**config.mk**
```make
export PLATFORM = asap7
export DESIGN_NAME = shift_seq_ctrl
export DESIGN_NICKNAME = d
export VERILOG_FILES = /design/src/rtl/shift_seq_pkg.sv /design/src/rtl/shift_step_cnt.sv /design/src/rtl/shift_seq_ctrl.sv
export SDC_FILE = /design/constraint.sdc
export NUM_CORES = 1
export LEC_CHECK = 0
export BUFFER_PORTS_ARGS = -buffer_cell BUFx2_ASAP7_75t_R
export CORE_MARGIN = 1
export CORE_UTILIZATION = 40
export CORNER = TC
export CTS_CLUSTER_DIAMETER = 50
export DETAILED_ROUTE_END_ITERATION = 12
export HOLD_SLACK_MARGIN = 15.0
export PLACE_DENSITY_LB_ADDON = 0.05
export SLEW_MARGIN = 20
export SYNTH_ARGS = -nofsm -noshare
export SYNTH_HDL_FRONTEND = slang
export SYNTH_SLANG_ARGS = --single-unit
```
**constraint.sdc**
```tcl
# times in ps, capacitances in fF
create_clock -name clk -period 334 [get_ports clk]
set_input_delay 33.4 -clock clk [delete_from_list [all_inputs] [get_ports clk]]
set_output_delay 33.4 -clock clk [all_outputs]
set_load 2 [all_outputs]
```
**src/rtl/shift_seq_pkg.sv**
```systemverilog
`default_nettype none
// ============================================================================
//  Module      : shift_seq_pkg
//  Description : Shared types and constants for the shift-register command
//                sequencer: FSM state type and shift-register op codes.
//  Revision    : 1.0  initial release
// ============================================================================
package shift_seq_pkg;

    // Sequencer FSM states
    typedef enum logic [1:0] {
        IDLE = 2'd0,
        RUN  = 2'd1,
        DONE = 2'd2
    } seq_state_t;

    // Op codes understood by the downstream 8-bit shift register
    localparam logic [2:0] OP_CLR  = 3'd0;  // clear
    localparam logic [2:0] OP_LOAD = 3'd1;  // parallel load from x
    localparam logic [2:0] OP_LSR  = 3'd2;  // logical shift right
    localparam logic [2:0] OP_LSL  = 3'd3;  // logical shift left
    localparam logic [2:0] OP_ASR  = 3'd4;  // arithmetic shift right
    localparam logic [2:0] OP_SIR  = 3'd5;  // serial-in (y) shift right
    localparam logic [2:0] OP_ROR  = 3'd6;  // rotate right
    localparam logic [2:0] OP_ROL  = 3'd7;  // rotate left

    // The register has no native hold, so holding means reloading its own
    // output through x.
    localparam logic [2:0] OP_HOLD = OP_LOAD;

    // Clear and load are single-shot: the step count does not apply to them.
    function automatic logic op_is_single(input logic [2:0] op_code);
        return (op_code == OP_CLR) || (op_code == OP_LOAD);
    endfunction

endpackage
`default_nettype wire

```
**src/rtl/shift_step_cnt.sv**
```systemverilog
`default_nettype none
// ============================================================================
//  Module      : shift_step_cnt
//  Description : Loadable down-counter of remaining shift steps with a flag
//                that marks the final step (value == 1).
//  Ports       : clk, rst        - clock, synchronous active-high reset
//                i_load          - load i_load_val (has priority over i_dec)
//                i_load_val      - value to load
//                i_dec           - decrement by one (saturates at zero)
//                o_last          - current value equals one
//  Revision    : 1.0  initial release
// ============================================================================
module shift_step_cnt #(
    parameter int CNT_W = 4
) (
    input  logic             clk,
    input  logic             rst,
    input  logic             i_load,
    input  logic [CNT_W-1:0] i_load_val,
    input  logic             i_dec,
    output logic             o_last
);

    logic [CNT_W-1:0] r_cnt;

    always_ff @(posedge clk) begin
        if (rst) begin
            r_cnt <= '0;
        end else if (i_load) begin
            r_cnt <= i_load_val;
        end else if (i_dec && (r_cnt != '0)) begin
            r_cnt <= r_cnt - CNT_W'(1);
        end
    end

    assign o_last = (r_cnt == CNT_W'(1));

endmodule
`default_nettype wire

```
**src/rtl/shift_seq_ctrl.sv**
```systemverilog
`default_nettype none
// ============================================================================
//  Module      : shift_seq_ctrl
//  Description : Command sequencer in front of the 8-bit multi-mode shift
//                register. Accepts {op, load_val, count}, issues the op for
//                the requested number of cycles, pulses done, and holds the
//                register contents (reload of sr_out) between commands.
//  Config      : `SHIFT_SEQ_ABORT_EN adds the abort input, which ends a RUN
//                early (the abort edge still applies the op).
//  Ports       : clk, rst   - clock, synchronous active-high reset
//                start       - command strobe, honoured only in IDLE
//                op          - shift-register op code to issue
//                load_val    - value for the load op
//                count       - steps for ops 2..7 (0 = no shift)
//                serial_in   - bit stream for serial-in shift right
//                sr_out      - fed back from the shift register output
//                abort       - (optional) terminate RUN early
//                control/x/y - drive the shift register
//                busy        - command in progress (RUN or DONE)
//                done        - one-cycle completion pulse
//  Revision    : 1.0  initial release
// ============================================================================
module shift_seq_ctrl
    import shift_seq_pkg::*;
#(
    parameter int CNT_W = 4
) (
    input  logic             clk,
    input  logic             rst,
    input  logic             start,
    input  logic [2:0]       op,
    input  logic [7:0]       load_val,
    input  logic [CNT_W-1:0] count,
    input  logic             serial_in,
    input  logic [7:0]       sr_out,
`ifdef SHIFT_SEQ_ABORT_EN
    input  logic             abort,
`endif
    output logic [2:0]       control,
    output logic [7:0]       x,
    output logic             y,
    output logic             busy,
    output logic             done
);

    seq_state_t       r_state;
    seq_state_t       w_next_state;
    logic [2:0]       r_op;
    logic [7:0]       r_load;
    logic             r_done;

    logic             w_accept;
    logic             w_single;
    logic [CNT_W-1:0] w_cnt_load_val;
    logic             w_last;
    logic             w_abort;

`ifdef SHIFT_SEQ_ABORT_EN
    assign w_abort = abort;
`else
    assign w_abort = 1'b0;
`endif

    assign w_accept       = (r_state == IDLE) && start;
    assign w_single       = op_is_single(op);
    // Single-shot ops always run exactly one cycle regardless of count.
    assign w_cnt_load_val = w_single ? CNT_W'(1) : count;

    shift_step_cnt #(
        .CNT_W      (CNT_W)
    ) u_step_cnt (
        .clk        (clk),
        .rst        (rst),
        .i_load     (w_accept),
        .i_load_val (w_cnt_load_val),
        .i_dec      (r_state == RUN),
        .o_last     (w_last)
    );

    // ------------------------------------------------------------------
    // State register and command latches
    // ------------------------------------------------------------------
    always_ff @(posedge clk) begin
        if (rst) begin
            r_state <= IDLE;
            r_op    <= '0;
            r_load  <= '0;
            r_done  <= 1'b0;
        end else begin
            r_state <= w_next_state;
            // done is high exactly for the cycle spent in DONE
            r_done  <= (w_next_state == DONE);
            if (w_accept) begin
                r_op   <= op;
                r_load <= load_val;
            end
        end
    end

    // ------------------------------------------------------------------
    // Next state and shift-register drive
    // ------------------------------------------------------------------
    always_comb begin
        w_next_state = r_state;
        control      = OP_HOLD;
        x            = sr_out;
        y            = 1'b0;
        busy         = 1'b0;

        case (r_state)
            IDLE: begin
                if (start) begin
                    // A zero-step shift command completes without issuing
                    // anything to the register.
                    if (w_single || (count != '0)) begin
                        w_next_state = RUN;
                    end else begin
                        w_next_state = DONE;
                    end
                end
            end
            RUN: begin
                control = r_op;
                x       = (r_op == OP_LOAD) ? r_load : sr_out;
                // Passed straight through so the register samples the
                // serial bit present at the same edge.
                y       = (r_op == OP_SIR) ? serial_in : 1'b0;
                busy    = 1'b1;
                if (w_last || w_abort) begin
                    w_next_state = DONE;
                end
            end
            DONE: begin
                busy         = 1'b1;
                w_next_state = IDLE;
            end
            default: begin
                w_next_state = IDLE;
            end
        endcase

        // Reset drives a clear into the register on the same edges.
        if (rst) begin
            control = OP_CLR;
            x       = '0;
            y       = 1'b0;
            busy    = 1'b0;
        end
    end

    assign done = r_done && !rst;

endmodule
`default_nettype wire

```
# Word level (Yosys, flattened, before mapping)

Index checks and enable logic that the tools add are counted.
W data, S select, Z words.

Output and inout bits: 14
Logic and storage cells: 42
Register bits: 18

Multiplexer cells: 17
Eq/ne operators: 7
Add/sub/neg operators: 1
Reductions and logical operators: 12

Operators by type and width:

| cell                  | number |
|---|---|
| $mux W8               | 3 |
| $mux W4               | 3 |
| $reduce_bool A4 Y1    | 2 |
| $eq A3 B1 Y1 const B  | 2 |
| $mux W2               | 3 |
| $mux W3               | 2 |
| $mux W1               | 5 |
| $eq A2 B2 Y1 const B  | 2 |
| $eq A4 B1 Y1 const B  | 1 |
| $pmux W2 S2           | 1 |
| $sub A4 B1 Y4 const B | 1 |
| $eq A3 B3 Y1 const B  | 1 |
| $logic_and A1 B1 Y1   | 3 |
| $logic_not A3 Y1      | 1 |
| $eq A2 B1 Y1 const B  | 1 |
| $logic_not A2 Y1      | 1 |
| $logic_or A1 B1 Y1    | 2 |
| $reduce_bool A2 Y1    | 1 |
| $reduce_or A2 Y1      | 1 |
| $logic_not A1 Y1      | 1 |

# Longest topological paths before layout

Depth after elaboration: 7
Gate-level depth with buffers: 6

# Hierarchy

Synthesis repeated with hierarchy kept, for this count alone.

Cells, all modules: 123
Area total of the unflattened synthesis: 14.886 µm²

Modules (own cells, without submodules):

| module         | times used | area an instance (µm²) | cells each | seq. area each (µm²) |
|---|---|---|---|---|
| shift_seq_ctrl | 1          | 11.431                 | 94         | 3.791 |
| shift_step_cnt | 1          | 3.455                  | 29         | 1.166 |

# Worst setup path after synthesis

Ideal clock, no wire load.

Path type: reg-to-output
From: reg r_state[1]
To: out x[5]
Data arrival time: 222.6 ps
Cell stages (with the launch flop): 7
Setup slack: 78.0 ps
Path through: DFFHQNx1 INVx3 OR5x1 BUFx6f BUFx12f AND2x4 OA21x2

Word-level cells in the longest chain between the ends: 3

Ends and longest elaborated chain:

| element                | RTL line              | source |
|---|---|---|
| start, declared        | shift_seq_ctrl.sv:46  | `seq_state_t r_state;` |
| start signal, assigned | shift_seq_ctrl.sv:90  | `r_state <= w_next_state;` |
| $eq A2 B1 Y1           | shift_seq_ctrl.sv:110 | `case (r_state)` |
| $mux W8                | shift_seq_ctrl.sv:110 |  |
| $mux W8                | shift_seq_ctrl.sv:143 | `if (rst) begin` |
| end, declared          | shift_seq_ctrl.sv:40  | `output logic [7:0] x,` |

No other way between the ends.

# Worst setup path after layout

From: reg r_state[1]
To: out x[0]

Same word-level chain as after synthesis.

==> out/results.tsv <==
metric	value	unit
CTS tree	built	
status	finished, final reports clean	
largest family of logic cells by synthesized area	simple AND/OR/NAND/NOR gates	
Detailed Routing Iterations Pass 1	2	
sw frac	0.296	
wire length on M3	140	µm
clock-pin slew on the worst setup and hold paths	29	ps
CTS buffer count	3	
CP Max Fanout	16	
Die Ht	8.15	µm
fin nets	192	
relative slew slack	0.547	
Logic pwr share	0.305	
Post-DRT Antenna Nets	0	
Final Cycle Share	0.967	
Yosys cell types	24	
MaxCap Viol Count	0	
Post-synth ARST share	0	
Mapped Cells	122	
Final Hold Fails	0	
WL M2	118	µm
first-pass GRT wire length	497	µm
Root Driver	BUFx2	
crit end category	output port	
register area	4.97	µm²
unrepaired setup endpoints after global routing	false	
min-delay worst type	in -> reg	
GRT Overall Usage	0.0569	
max frequency	3100	MHz
total wire length	299	µm
setup ws final	11.1	ps
Avg Vias per Cell	5.87	
top_reg_cell synth	DFFHQNx1	
startpoint types	flip-flop	
Multi-input gate area	8.60	µm²
ratio of cells with drive above 1 in the final layout	0.591	
mean post-synth cell area	0.124	µm²
worst skew pair latency	44	ps
initial core utilization	0.418	
drt drc	0	
actual slew at the worst max-slew pin	145	ps
Static Leak	16.0	nW
H-tree levels	1	
overall power	0.000149	W
Slew Limit Fails	0	
commonest non-fill, non-tap cell in the layout	BUFx2	
GRT overflow	0	
Final setup viols	0	
Critical Path RT	301	ps
clk_skew	3.18	ps
Port Buf Inserts	40	
minimum clock period after layout	323	ps
CP Class	reg -> out	
Die ar.	66.5	µm²
simple-gate share of the synthesized area	0.324	
compound-cell area share of the yosys netlist	0.244	
Place WS	48.5	ps
FP Rows	22	
die width	8.15	µm
sequential power share	0.489	
boundary pin count	41	
post-synthesis adder-cell area fraction	0	
drt wl/cell	1.44	µm
sequential cell area fraction in the yosys report	0.327	
post-DP HPWL	228	µm
Yosys reg bits	17	
GP Congestion	0.507	
Max IR drop VDD	0.00197	V
Worst EP arrival	290	ps
Power Density	7800	mW/mm²
Ys Warns	1	
Hold Slack	16.9	ps
Layout area overhead	26.6	%
Clock power frac	0.206	
ant diodes	0	
initial drt markers	25	
vias post-DR	1221	
Int Pwr	0.000105	W
vias in the first global route	1244	
M4 WL	22	µm
# fillers	224	
Net Switching	0.0000442	W
pin count of the biggest net entering global routing	25	
Clock Tree Buf Depth	2	
xor and xnor fraction of the mapped netlist area	0	
CTS sink count	17	
syn_nets	149	
Core Footprint	36.2	µm²
final core occ	0.529	
synthesized area	15.1	µm²
setup_tns	0	ps
most frequent cells in the layout	BUFx2 (47), DFFHQNx1 (16), OA211x2 (15)	
[registers in the layout, summed over array words and instances, names as in the netlist]
name              flops
r_load                8
r_op                  3
r_state               2
u_step_cnt.r_cnt      4
[per-stage QoR]
step           instances  instance area, µm²
3_5_place_dp         200                18.5
2_1_floorplan        122                15.1
4_1_cts              205                18.9
3_3_place_gp         200                18.5
6_report             208                19.2
5_1_grt              208                19.2
[final timing paths]
check / end / startpoint / depth (start not counted) / slack [ps]
worst max-delay path: x[0] / r_state[1] / 6 / 11
worst min-delay path: r_load[0] / load_val[0] / 2 / 17
worst max register to register: u_step_cnt.r_cnt[3] / r_state[0] / 5 / 72
worst min register to register: u_step_cnt.r_cnt[2] / u_step_cnt.r_cnt[2] / 2 / 72
[Yosys cell counts, types with 2 or more instances]
| cell | instances | area, µm² |
|---|---|---|
| OR5x1 | 3 | 0.350 |
| INVx1 | 10 | 0.437 |
| NOR2x1 | 13 | 1.14 |
| AND4x1 | 2 | 0.204 |
| BUFx2 | 4 | 0.292 |
| DFFHQNx1 | 17 | 4.96 |
| AND2x4 | 2 | 0.292 |
| AOI21x1 | 2 | 0.233 |
| OA211x2 | 15 | 1.75 |
| AND2x2 | 9 | 0.787 |
| OA21x2 | 12 | 1.22 |
| OR3x1 | 8 | 0.700 |
| OR2x2 | 3 | 0.262 |
| NAND2x1 | 10 | 0.875 |
| BUFx6f | 3 | 0.437 |
[metal layers]
metal,track usage,vias up,share of wire
M2,0.118,629,0.39
M1,-,508,-
M3,0.116,62,0.47
M6,0,0,0
M5,0.0279,0,0.060
M4,0.0161,22,0.074
M7,0,-,0
[critical path, stage by stage (launching register included)]
cell and delay, ps:
DFFHQNx2 73, INVx3 19, OR5x1 47, BUFx4f 33, AND2x2 26, OA21x2 23
BUFx2 22
[repair_timing]
item	in CTS	in global routing
resized for setup	1	1
endpoints found under the hold margin	2	2
hold buffers	1	2
setup buffers	0	1
setup endpoints to repair	8	8
[cell families after synthesis]
| kind of cell | count (synthesis) |
|---|---|
| AOI/OAI and AO/OA | 32 |
| buffers and inverters | 20 |
| DFF | 17 |
| and+or+nand+nor | 53 |
[power by group through the flow]
stage | clock network (W) | logic (W) | registers (W)
floorplan | 0 | 0.0000364 | 0.0000751
global placement | 0 | 0.0000445 | 0.0000757
detailed placement | 0 | 0.0000449 | 0.0000756
CTS | 0.0000315 | 0.0000452 | 0.0000732
global route | 0.0000331 | 0.0000479 | 0.0000735
finish | 0.0000308 | 0.0000456 | 0.0000731
[layout make-up]
cell class / instances / share of cell area
repair buffers: 46 / 0.179
flip-flops and latches: 17 / 0.259
clock buffers: 4 / 0.0152
multi-input cells: 85 / 0.449
well taps: 44 / 0.0669
inverters: 12 / 0.0312
No activity file was read; power rests on OpenSTA's default activity.
